**config.mk**
```make
export PLATFORM = asap7
export DESIGN_NAME = pwm_load_sched
export DESIGN_NICKNAME = d
export VERILOG_FILES = /design/src/rtl/pwm_load_sched.sv
export SDC_FILE = /design/constraint.sdc
export NUM_CORES = 1
export LEC_CHECK = 0
export BUFFER_PORTS_ARGS = -buffer_cell BUFx4_ASAP7_75t_R
export CAP_MARGIN = 20
export CORE_MARGIN = 1
export CORE_UTILIZATION = 40
export CORNER = WC
export DETAILED_ROUTE_END_ITERATION = 16
export SYNTH_ARGS = -nofsm -noshare
export SYNTH_HDL_FRONTEND = slang
export SYNTH_SLANG_ARGS = --single-unit
```
**constraint.sdc**
```tcl
# times in ps, capacitances in fF
create_clock -name clkCore -period 500 [get_ports clkCore]
set_clock_uncertainty 20 [all_clocks]
set_input_delay 50 -clock clkCore [delete_from_list [all_inputs] [get_ports clkCore]]
set_output_delay 50 -clock clkCore [all_outputs]
set_load 1 [all_outputs]
```
**src/rtl/pwm_load_sched.sv**
```systemverilog
// pwm_load_sched: divides the core clock into the load clock clkZ, keeps
// per-channel shadow A/B limits, commits them atomically on a clkZ fall and
// sequences the shared count enable so it changes only on frame boundaries.
module pwm_load_sched #(
    parameter int NCH = 4,
    parameter int W   = 7,
    parameter int DIV = 200,
    localparam int CHW = (NCH > 1) ? $clog2(NCH) : 1
) (
    input  logic               clkCore,
    input  logic               reset_n,
    input  logic               cfg_valid,
    output logic               cfg_ready,
    input  logic [CHW-1:0]     cfg_ch,
    input  logic [W-1:0]       cfg_A,
    input  logic [W-1:0]       cfg_B,
    input  logic               commit,
    input  logic               run,
    output logic               clkZ,
    output logic               en,
    output logic [NCH*W-1:0]   A_val_bus,
    output logic [NCH*W-1:0]   B_val_bus,
    output logic               applied,
    output logic               cfg_err
);

    localparam int CW   = $clog2(DIV);
    localparam int HALF = DIV / 2;

    typedef enum logic {
        S_IDLE,
        S_RUN
    } state_t;

    state_t          state, state_nxt;
    logic [CW-1:0]   cnt, cnt_nxt;
    logic            boundary;
    logic            pend;
    logic            cfgd;
    logic            cfgd_nxt;
    logic            wr_fire;
    logic [W-1:0]    shadow_a [NCH];
    logic [W-1:0]    shadow_b [NCH];

    // Divider successor; the boundary is the edge on which cnt becomes DIV/2.
    always_comb begin
        cnt_nxt = (cnt == CW'(DIV - 1)) ? '0 : cnt + 1'b1;
    end

    assign boundary  = (cnt_nxt == CW'(HALF));
    // Writes stay blocked through the applied cycle so the host sees the
    // commit land before it may touch the shadows again.
    assign cfg_ready = !(pend || applied);
    assign wr_fire   = cfg_valid && cfg_ready;
    // A commit landing on this boundary already counts for the run decision.
    assign cfgd_nxt  = cfgd || (boundary && pend);

    // Divider and registered load clock; clkZ is decoded from the next count
    // so it is a flop output and cannot glitch.
    always_ff @(posedge clkCore or negedge reset_n) begin
        if (!reset_n) begin
            cnt  <= CW'(HALF);
            clkZ <= 1'b0;
        end else begin
            // NOTE: state registers use non-blocking assignments so every
            // flop samples the pre-edge values of the others.
            cnt  <= cnt_nxt;
            clkZ <= (cnt_nxt < CW'(HALF));
        end
    end

    // Host-facing shadow registers and the sticky out-of-range flag.
    always_ff @(posedge clkCore or negedge reset_n) begin
        if (!reset_n) begin
            // NOTE: shadows are reset explicitly because a commit before any
            // write must publish zeros, not power-up garbage.
            for (int k = 0; k < NCH; k++) begin
                shadow_a[k] <= '0;
                shadow_b[k] <= '0;
            end
            cfg_err <= 1'b0;
        end else if (wr_fire) begin
            for (int k = 0; k < NCH; k++) begin
                if (cfg_ch == CHW'(k)) begin
                    shadow_a[k] <= cfg_A;
                    shadow_b[k] <= cfg_B;
                end
            end
            if (32'(cfg_ch) >= 32'(NCH)) begin
                cfg_err <= 1'b1;
            end
        end
    end

    // Commit pending flag and atomic shadow-to-active transfer at a boundary.
    always_ff @(posedge clkCore or negedge reset_n) begin
        if (!reset_n) begin
            pend      <= 1'b0;
            applied   <= 1'b0;
            cfgd      <= 1'b0;
            A_val_bus <= '0;
            B_val_bus <= '0;
        end else begin
            cfgd <= cfgd_nxt;
            if (boundary && pend) begin
                for (int k = 0; k < NCH; k++) begin
                    A_val_bus[k*W +: W] <= shadow_a[k];
                    B_val_bus[k*W +: W] <= shadow_b[k];
                end
                pend    <= 1'b0;
                applied <= 1'b1;
            end else begin
                applied <= 1'b0;
                if (commit && !pend) begin
                    pend <= 1'b1;
                end
            end
        end
    end

    // Run/idle next state; decisions are taken only on boundary edges.
    always_comb begin
        // NOTE: default first so every path assigns state_nxt and no latch
        // is inferred.
        state_nxt = state;
        if (boundary) begin
            case (state)
                S_IDLE:  if (run && cfgd_nxt) state_nxt = S_RUN;
                S_RUN:   if (!run)            state_nxt = S_IDLE;
                default:                      state_nxt = S_IDLE;
            endcase
        end
    end

    // State register; en is registered from the next state so it moves with
    // the clkZ fall.
    always_ff @(posedge clkCore or negedge reset_n) begin
        if (!reset_n) begin
            state <= S_IDLE;
            en    <= 1'b0;
        end else begin
            state <= state_nxt;
            en    <= (state_nxt == S_RUN);
        end
    end

endmodule

```
==> run_results.csv, run 1 <==
group,metric,value,unit
yosys,synth_flop_cell,"DFFASRHQNx1",
power_and_ir_drop,p_per_area,4532,mW/mm2
worst_setup_path,endpoint,"A_val_bus[2]$_DFFE_PN0P_",
global_routing,grt_util_m3,0.1675,
power_and_ir_drop,irDropWorstVdd,1.809,mV
worst_setup_path,reg2regPathDepth,6,
floorplanning,die_area,269.7,um2
clock_network,clk_path_buf_depth,2,
final_layout,ff_latch_area,47.39,um2
detailed_routing,post-route-drc-count,0,
clock_network,cts.sinks,125,
final_layout,nFillCells,1072,
floorplanning,ios,82,
clock_network,cts_buffers,17,
yosys,ys_async_sr_fraction,1.000,
detailed_routing,drt_wl_total,1713,um
yosys,ys_seq_area_frac,0.5695,
final_layout,drive_above_1_share,0.2977,
yosys,ys_warn_count,1,
final_layout,area_delta_synth_final,27.21,%
clock_network,clk_pin_slew,21,ps
yosys,ys_seq_elements,125,
final_layout,finish.utilization,0.5150,
clock_network,cts_tree,"done",
sta,fin_crit_sh,0.9379,
placed_design,io_buffer_count,80,
yosys,synth_area_leaders,"DFFASRHQNx1 (57%), OA21x2 (7.9%), OR4x1 (7.5%)",
yosys,netlist.area_leader.share,0.5695,
sta,setup_viol,0,
global_routing,gr-max-usage-layer,"M2",
sta,tightest_slew,233.4,ps
job,cap_violations,0,
sta,tns,0,ps
global_routing,grt_max_degree,59,
worst_setup_path,worstPathArrival,537,ps
power_and_ir_drop,p_total,0.4797,mW
hold_path,hp-class,"in2reg",
clock_network,htreeDepth,4,
outcome,status,"finished, final reports clean",
worst_setup_path,rr_startpoint,"cnt[7]$_DFF_PN0_",
global_routing,grt_pass1_wl,2705,um
sta,period_minus_slack,468.9,ps
final_layout,final_area,105.9,um2
final_layout,multiInputGateArea,26.04,um2
floorplanning,die_h,16.42,um
detailed_routing,avgViaCountPerCell,6.270,
detailed_routing,dr.pass1.iters,4,
worst_setup_path,worstSetupEndpointType,"register",
floorplanning,std_cell_rows,53,
detailed_routing,wire_per_inst,1.864,um
global_routing,m2_usage,0.1700,
yosys,avgSynthCellArea,0.1478,um2
sta,max_freq,2132,MHz
yosys,ys_types,27,
clock_network,postCtsSetupRepairBufs,0,
final_layout,final_nets,821,
clock_network,hold_buffers,35,
clock_network,ctsRootBufferMaster,"BUFx4",
detailed_routing,vias,5762,
placed_design,gp_congestion,0.5699,
worst_setup_path,cp_data_required_time,568,ps
sta,drv_slew,0,
power_and_ir_drop,leakage,1227,nW
worst_setup_path,ff2ff_setup_slack,31,ps
clock_network,clock_latency,122,ps
sta,whs,8.954,ps
final_layout,diodes,0,
floorplanning,initial_core_util,0.4048,
yosys,synth_top_area_cell,"DFFASRHQNx1",
worst_setup_path,r2r_end,"A_val_bus[2]$_DFFE_PN0P_",
yosys,synthCells,563,
placed_design,place_area,97.61,um2
global_routing,m4_usage,0.02628,
global_routing,track_usage,0.07958,
global_routing,grt_overflow,0,
detailed_routing,drt-initial-drc-count,107,
worst_setup_path,crit_start,"cnt[7]$_DFF_PN0_",
sta,maxSlewHeadroom,0.2706,
worst_setup_path,crit_type,"reg2reg",
sta,hold_viol_final,0,
detailed_routing,ant_nets,0,
worst_setup_path,cp_max_fo,19,
floorplanning,die_w,16.42,um
yosys,synth_area,83.21,um2
sta,rsz0062_at_grt,"false",
worst_setup_path,critPathLaunchType,"register",
placed_design,dp_hpwl,1117,um
floorplanning,coreArea,205.5,um2
global_routing,grt_pass1_vias,5562,
==> placed cells by master, fill, tap and decap left out, types with 2 or more instances in the layout <==
master and n:
BUFx2 45, OR2x2 2, AOI21x1 2, TIEHIx1 125, BUFx4 80, INVx4 2
BUFx6f 3, NAND2x1 5, BUFx3 6, NOR2x1 56, BUFx5 3, INVx1 123
INVx2 3, XNOR2x2 2, BUFx10 22, AO21x1 57, OAI21x1 2, OA21x2 64
BUFx8 3, DFFASRHQNx1 125, AND4x1 6, OR3x1 4, OR4x1 61, INVx3 3
==> through the flow <==
step / setup WS (ps) / instances
CTS: 35.23 / 918
global route: 20.69 / 919
finish: 31.05 / 919
global placement: 45.68 / 851
detailed placement: 41.98 / 851
floorplan: 71.04 / 687
==> worst max-delay path, cell delays in order, from the launching register on <==
cell and delay (ps):
DFFASRHQNx1 107, INVx2 31, OR4x1 60, OR3x1 61, INVx2 55, BUFx6f 55, OA21x2 39
==> final cells by class <==
type,count,share of cell area
clock buffers,26,0.04738
well taps,106,0.02920
repair buffers,136,0.1205
flip-flops and latches,125,0.4477
inverters,126,0.05248
multi-input cells,268,0.2460
clock inverters,6,0.004683
tie cells,126,0.05207
==> synthesized netlist by cell type, types with 2 or more instances <==
cell type,n
AO21x1,57
NAND2x1,5
BUFx3,12
BUFx2,24
OR2x2,2
OR3x1,4
OA21x2,64
INVx1,123
DFFASRHQNx1,125
OR4x1,61
BUFx12f,4
BUFx6f,2
AOI21x1,2
AND4x1,6
XNOR2x2,2
INVx2,3
NOR2x1,56
OAI21x1,2
==> layer usage <==
metal  wire length (um)  up-vias
M7                    0        -
M6                    0        0
M5                   57        0
M4                  141       64
M3                  883      330
M2                  631     3218
M1                    -     2150
==> sequential cells by signal, summed over array words and instances, names as in the netlist <==
name / cells
clkZ: 1
B_val_bus: 28
state: 1
A_val_bus: 28
cnt: 8
applied: 1
shadow_a: 28
cfgd: 1
pend: 1
shadow_b: 28
==> worst min path at each step <==
stage	start	end	depth (start not counted)
5_1_grt	run	state$_DFFE_PN0P_	4
2_1_floorplan	reset_n	cnt[2]$_DFF_PN1_	0
4_1_cts	commit	pend$_DFFE_PN0P_	4
3_5_place_dp	cfgd$_DFF_PN0_	cfgd$_DFF_PN0_	1
3_3_place_gp	reset_n	A_val_bus[19]$_DFFE_PN0P_	1
6_report	run	state$_DFFE_PN0P_	4
==> logic make-up (layout without fill, tap and decap cells) <==
| family | count (synthesis) | count (layout) | synth area share |
|---|---|---|---|
| flops | 125 | 125 | 0.5695 |
| other cells | 2 | 126 | 0.001051 |
| simple gates | 138 | 138 | 0.1596 |
| buf+inv | 168 | 294 | 0.1165 |
| xor+xnor | 3 | 3 | 0.005782 |
| compound gates | 127 | 127 | 0.1475 |
==> power by group <==
part           switching [mW]  internal, mW  total [mW]
registers             0.00658         0.175       0.182
clock network          0.0929         0.165       0.258
logic                  0.0203        0.0178      0.0390
No activity file was read; power rests on OpenSTA's default activity.
==> run 2, diff against run 1 <==
==> constraint.sdc (replaced) <==
# times in ps, capacitances in fF
create_clock -name clkCore -period 500 [get_ports clkCore]
set_clock_uncertainty 20 [all_clocks]
set_input_delay 75 -clock clkCore [delete_from_list [all_inputs] [get_ports clkCore]]
set_output_delay 75 -clock clkCore [all_outputs]
set_load 1 [all_outputs]
==> run 2 against run 1 <==
  * Final cell count shrank 1.6%
  * Global-route usage grew 0.098 points
  * Non-clock buffer count shrank 15
  * Critical path depth shrank 1
  * Register-to-register slack lost 3 ps
  * Cell area shrank 1.5%
  * Flip-flop and latch count is the same
  * Worst setup slack lost 3.3 ps
  * Critical path type unchanged
==> run_results.csv, run 2 (same netlist as run 1, synthesis figures left out) <==
group,metric,value,unit
detailed_routing,m2_length,623,um
sta,drv_slew,0,
sta,setup_viol,0,
floorplanning,die_area,269.7,um2
final_layout,drive_above_1_share,0.2845,
sta,period_minus_slack,472.3,ps
final_layout,final_nets,806,
power_and_ir_drop,irDropWorstVdd,2.110,mV
sta,fin_crit_sh,0.9446,
clock_network,clock_latency,122,ps
clock_network,clk_path_buf_depth,2,
power_and_ir_drop,p_per_area,4449,mW/mm2
floorplanning,die_h,16.42,um
clock_network,ctsRootBufferMaster,"BUFx4",
detailed_routing,ant_nets,0,
detailed_routing,avgViaCountPerCell,6.267,
worst_setup_path,ff2ff_setup_slack,28,ps
hold_path,hold_depth,3,
detailed_routing,top_layer,"M5",
placed_design,gp_congestion,0.5919,
floorplanning,initial_core_util,0.4048,
detailed_routing,vias,5665,
hold_path,hp-class,"in2reg",
global_routing,grt_overflow,0,
sta,maxSlewHeadroom,0.3028,
final_layout,diodes,0,
final_layout,layout_common_cells,"DFFASRHQNx1 (125), TIEHIx1 (125), INVx1 (123), BUFx4 (80), OA21x2 (64)",
power_and_ir_drop,leakage,1192,nW
final_layout,area_delta_synth_final,25.32,%
worst_setup_path,r2r_end,"B_val_bus[20]$_DFFE_PN0P_",
worst_setup_path,worstPathArrival,540,ps
hold_path,min_delay_worst_endpoint,"shadow_b[13]$_DFFE_PN0P_",
final_layout,finish.utilization,0.5073,
floorplanning,coreArea,205.5,um2
worst_setup_path,rr_startpoint,"cnt[2]$_DFF_PN1_",
final_layout,nFillCells,1088,
clock_network,clk_pin_slew,20,ps
sta,max_freq,2117,MHz
placed_design,io_buffer_count,80,
global_routing,grt_max_degree,59,
hold_path,hold_path.startpoint,"cfg_B[6]",
worst_setup_path,worstSetupEndpointType,"register",
worst_setup_path,cp_data_required_time,568,ps
worst_setup_path,crit_type,"reg2reg",
placed_design,dp_hpwl,1125,um
detailed_routing,drt-initial-drc-count,111,
global_routing,grt_pass1_vias,5473,
global_routing,track_usage,0.08056,
clock_network,cts.sinks,125,
detailed_routing,wire_per_inst,1.863,um
sta,tightest_slew,223.1,ps
global_routing,grt_pass1_wl,2751,um
floorplanning,ios,82,
floorplanning,die_w,16.42,um
detailed_routing,drt_wl_total,1684,um
floorplanning,std_cell_rows,53,
sta,hold_viol_final,0,
clock_network,cts_tree,"done",
detailed_routing,wl_m4,144,um
detailed_routing,dr.pass1.iters,4,
clock_network,htreeDepth,4,
worst_setup_path,critPathLaunchType,"register",
worst_setup_path,cp_max_fo,37,
detailed_routing,dr_wl_m3,852,um
detailed_routing,post-route-drc-count,0,
worst_setup_path,reg2regPathDepth,5,
clock_network,cts_buffers,17,
job,cap_violations,0,
sta,tns,0,ps
outcome,status,"finished, final reports clean",
sta,rsz0062_at_grt,"false",
[run 2: cell count changes in the layout (fill, tap and decap cells not counted)]
cell	before	now
INVx5	1	0
BUFx10	22	17
BUFx5	3	2
BUFx8	3	7
BUFx6f	3	1
BUFx3	6	7
BUFx2	45	35
INVx3	3	4
INVx4	2	0
[run 2: routing by layer]
metal  GRT usage  vias to the layer above
M3        0.1676                      289
M5       0.02788                        0
M7             0                        -
M2        0.1742                     3190
M6             0                        0
M4       0.02555                       66
M1             -                     2120
[run 2: cell type report]
type,instances,area [um2],share of cell area
timing repair buffer,121,11.49,0.1102
multi-input combinational,268,26.04,0.2497
inverter,126,5.555,0.05327
clock buffer,28,4.913,0.04712
sequential,125,47.39,0.4544
tap,106,3.091,0.02964
clock inverter,4,0.2916,0.002796
tie,126,5.511,0.05285
[run 2: worst max path at each step]
stage | startpoint | endpoint | slack [ps] | depth (start not counted)
2_1_floorplan | cnt[0]$_DFF_PN0_ | A_val_bus[0]$_DFFE_PN0P_ | 71 | 6
3_3_place_gp | cnt[2]$_DFF_PN1_ | A_val_bus[5]$_DFFE_PN0P_ | 48 | 5
3_5_place_dp | cnt[2]$_DFF_PN1_ | A_val_bus[5]$_DFFE_PN0P_ | 44 | 5
4_1_cts | cnt[2]$_DFF_PN1_ | A_val_bus[5]$_DFFE_PN0P_ | 39 | 5
5_1_grt | cnt[2]$_DFF_PN1_ | B_val_bus[20]$_DFFE_PN0P_ | 20 | 5
6_report | cnt[2]$_DFF_PN1_ | B_val_bus[20]$_DFFE_PN0P_ | 28 | 5
[run 2: what timing repair did]
action,in CTS,in global routing
hold endpoints to repair,111,3
setup buffers,0,0
hold buffers,20,3
setup endpoints to repair,0,0
[run 2: worst max-delay path: stages (launching register included)]
cell,delay [ps]
DFFASRHQNx1,118
NAND2x1,34
OR3x1,40
BUFx2,104
OR4x1,63
OA21x2,34
[run 2: where the power goes]
group          internal, mW  switching [mW]
registers             0.175         0.00663
logic                0.0168          0.0202
clock network         0.156          0.0873
[run 2: metrics by stage]
stage / instance area (um2) / hold WS [ps] / cells / worst slack, ps / total power [mW]
floorplan: 88.63 / 12.16 / 687 / 71.04 / 0.2084
global placement: 97.29 / 65.42 / 849 / 48.41 / 0.2201
detailed placement: 97.29 / 64.91 / 849 / 44.04 / 0.2205
CTS: 104.1 / 2.598 / 901 / 39.18 / 0.4667
global route: 104.3 / 0.1604 / 904 / 19.73 / 0.4789
finish: 104.3 / 7.336 / 904 / 27.72 / 0.4639
==> run 3, diff against run 2 <==
Settings changed: BUFFER_PORTS_ARGS -buffer_cell BUFx4_ASAP7_75t_R to default, DONT_BUFFER_PORTS from default to 1.
==> run 3 against run 2 <==
  * Worst setup slack gained 6.4 ps
  * Die area is the same
  * Sequential power is essentially flat
  * Via count is 1.1% lower
  * Clock-buffer cell count unchanged
  * Register-to-register slack improved by 6 ps
  * Total power is 3.2% higher
  * Global-route usage is 0.11 points lower
  * Cell area down 3.9%
  * Hold slack got worse by 2.6 ps
  * Routed wire length is 1.6% higher
  * Combinational power up 7.1%
  * Critical endpoint is now state$_DFFE_PN0P_
  * Largest power group unchanged
==> run_results.csv, run 3 (same netlist as run 1, synthesis figures left out) <==
group,metric,value,unit
clock_network,clk_path_buf_depth,2,
floorplanning,std_cell_rows,53,
global_routing,grt_overflow,0,
worst_setup_path,worstPathArrival,534,ps
sta,drv_slew,0,
detailed_routing,drt_wl_total,1711,um
clock_network,cts_tree,"done",
placed_design,gp_congestion,0.5193,
worst_setup_path,cp_max_fo,58,
placed_design,dp_cells,768,
clock_network,clock_latency,124,ps
global_routing,grt_pass1_wl,2694,um
hold_path,hp-class,"in2reg",
floorplanning,coreArea,205.5,um2
floorplanning,die_w,16.42,um
placed_design,dp_hpwl,1055,um
final_layout,area_delta_synth_final,20.38,%
global_routing,grt_pass1_vias,5383,
global_routing,track_usage,0.07946,
final_layout,drive_above_1_share,0.2487,
sta,tns,0,ps
detailed_routing,avgViaCountPerCell,6.472,
final_layout,finish.utilization,0.4873,
floorplanning,die_area,269.7,um2
power_and_ir_drop,leakage,982.0,nW
worst_setup_path,worstSetupEndpointType,"register",
final_layout,final_nets,769,
detailed_routing,ant_nets,0,
clock_network,cts_buffers,17,
detailed_routing,dr.pass1.iters,3,
final_layout,finalNonFillerCells,866,
worst_setup_path,critPathLaunchType,"register",
detailed_routing,wire_per_inst,1.976,um
sta,rsz0062_at_grt,"false",
clock_network,cts.sinks,125,
final_layout,layout_common_cells,"DFFASRHQNx1 (125), TIEHIx1 (125), INVx1 (123), BUFx2 (75), OA21x2 (64)",
final_layout,diodes,0,
job,cap_violations,0,
global_routing,grt_max_degree,126,
clock_network,ctsRootBufferMaster,"BUFx4",
detailed_routing,post-route-drc-count,0,
worst_setup_path,crit_type,"reg2reg",
sta,tightest_slew,222.6,ps
sta,hold_viol_final,0,
sta,period_minus_slack,465.8,ps
sta,max_freq,2147,MHz
floorplanning,initial_core_util,0.4048,
clock_network,clk_pin_slew,21,ps
clock_network,htreeDepth,4,
sta,whs,4.757,ps
sta,maxSlewHeadroom,0.3045,
floorplanning,ios,82,
power_and_ir_drop,irDropWorstVdd,1.909,mV
worst_setup_path,cp_data_required_time,569,ps
outcome,status,"finished, final reports clean",
final_layout,nFillCells,1056,
detailed_routing,vias,5605,
power_and_ir_drop,p_per_area,4780,mW/mm2
sta,setup_viol,0,
placed_design,io_buffer_count,0,
floorplanning,die_h,16.42,um
sta,fin_crit_sh,0.9317,
detailed_routing,drt-initial-drc-count,127,
## run 3: changes by cell type in the layout (fill, tap and decap cells not counted), sizes merged
cell / before / now
BUF: 149 / 112
INV: 130 / 129
## run 3: worst paths after layout
check / depth (start not counted) / startpoint / slack (ps) / endpoint
max: 6 / cnt[7]$_DFF_PN0_ / 34 / state$_DFFE_PN0P_
min in group asynchronous: 4 / reset_n / 5 / A_val_bus[15]$_DFFE_PN0P_
min: 3 / cfg_A[6] / 5 / shadow_a[27]$_DFFE_PN0P_
max in group asynchronous: 6 / reset_n / 257 / A_val_bus[5]$_DFFE_PN0P_
min reg2reg: 1 / cfgd$_DFF_PN0_ / 66 / cfgd$_DFF_PN0_
max reg2reg: 6 / cnt[7]$_DFF_PN0_ / 34 / state$_DFFE_PN0P_
## run 3: stage by stage
stage               instance area (um2)  power [mW]  setup WS, ps
global route                      100.2      0.4923         18.43
CTS                               98.93      0.4780         40.06
floorplan                         88.63      0.2084         71.04
detailed placement                89.05      0.2101         44.98
finish                            100.2      0.4788         34.17
global placement                  89.05      0.2099         49.48
## run 3: layout make-up
class / count / area [um2] / share of cell area
clock buffer: 28 / 5.176 / 0.05167
clock inverter: 3 / 0.2187 / 0.002183
inverter: 126 / 5.555 / 0.05546
multi-input combinational: 268 / 26.04 / 0.2600
sequential: 125 / 47.39 / 0.4731
tap: 106 / 3.091 / 0.03086
tie: 126 / 5.511 / 0.05502
timing repair buffer: 84 / 7.188 / 0.07176
## run 3: timing repair
| action | in CTS | in global routing |
|---|---|---|
| hold endpoints to repair | 183 | 24 |
| setup buffers | 0 | 0 |
| hold buffers | 60 | 5 |
## run 3: routing by layer
layer,track usage,routed length [um]
M5,0.01946,43
M7,0,0
M2,0.1664,610
M6,0,0
M3,0.1727,899
M4,0.02894,158
## run 3: where the power goes
part | total [mW] | switching, mW | leakage (nW) | internal, mW
sequential | 0.182 | 0.00661 | 289 | 0.175
clock | 0.256 | 0.0900 | 107 | 0.166
combinational | 0.0405 | 0.0209 | 586 | 0.0190
total | 0.479 | 0.118 | 982 | 0.360
## run 3: worst max-delay path, cell delays in order, from the launching register on
cell	delay, ps
DFFASRHQNx1	113
INVx2	34
OR4x1	35
BUFx3	114
OR3x1	54
BUFx2	27
OA21x2	30
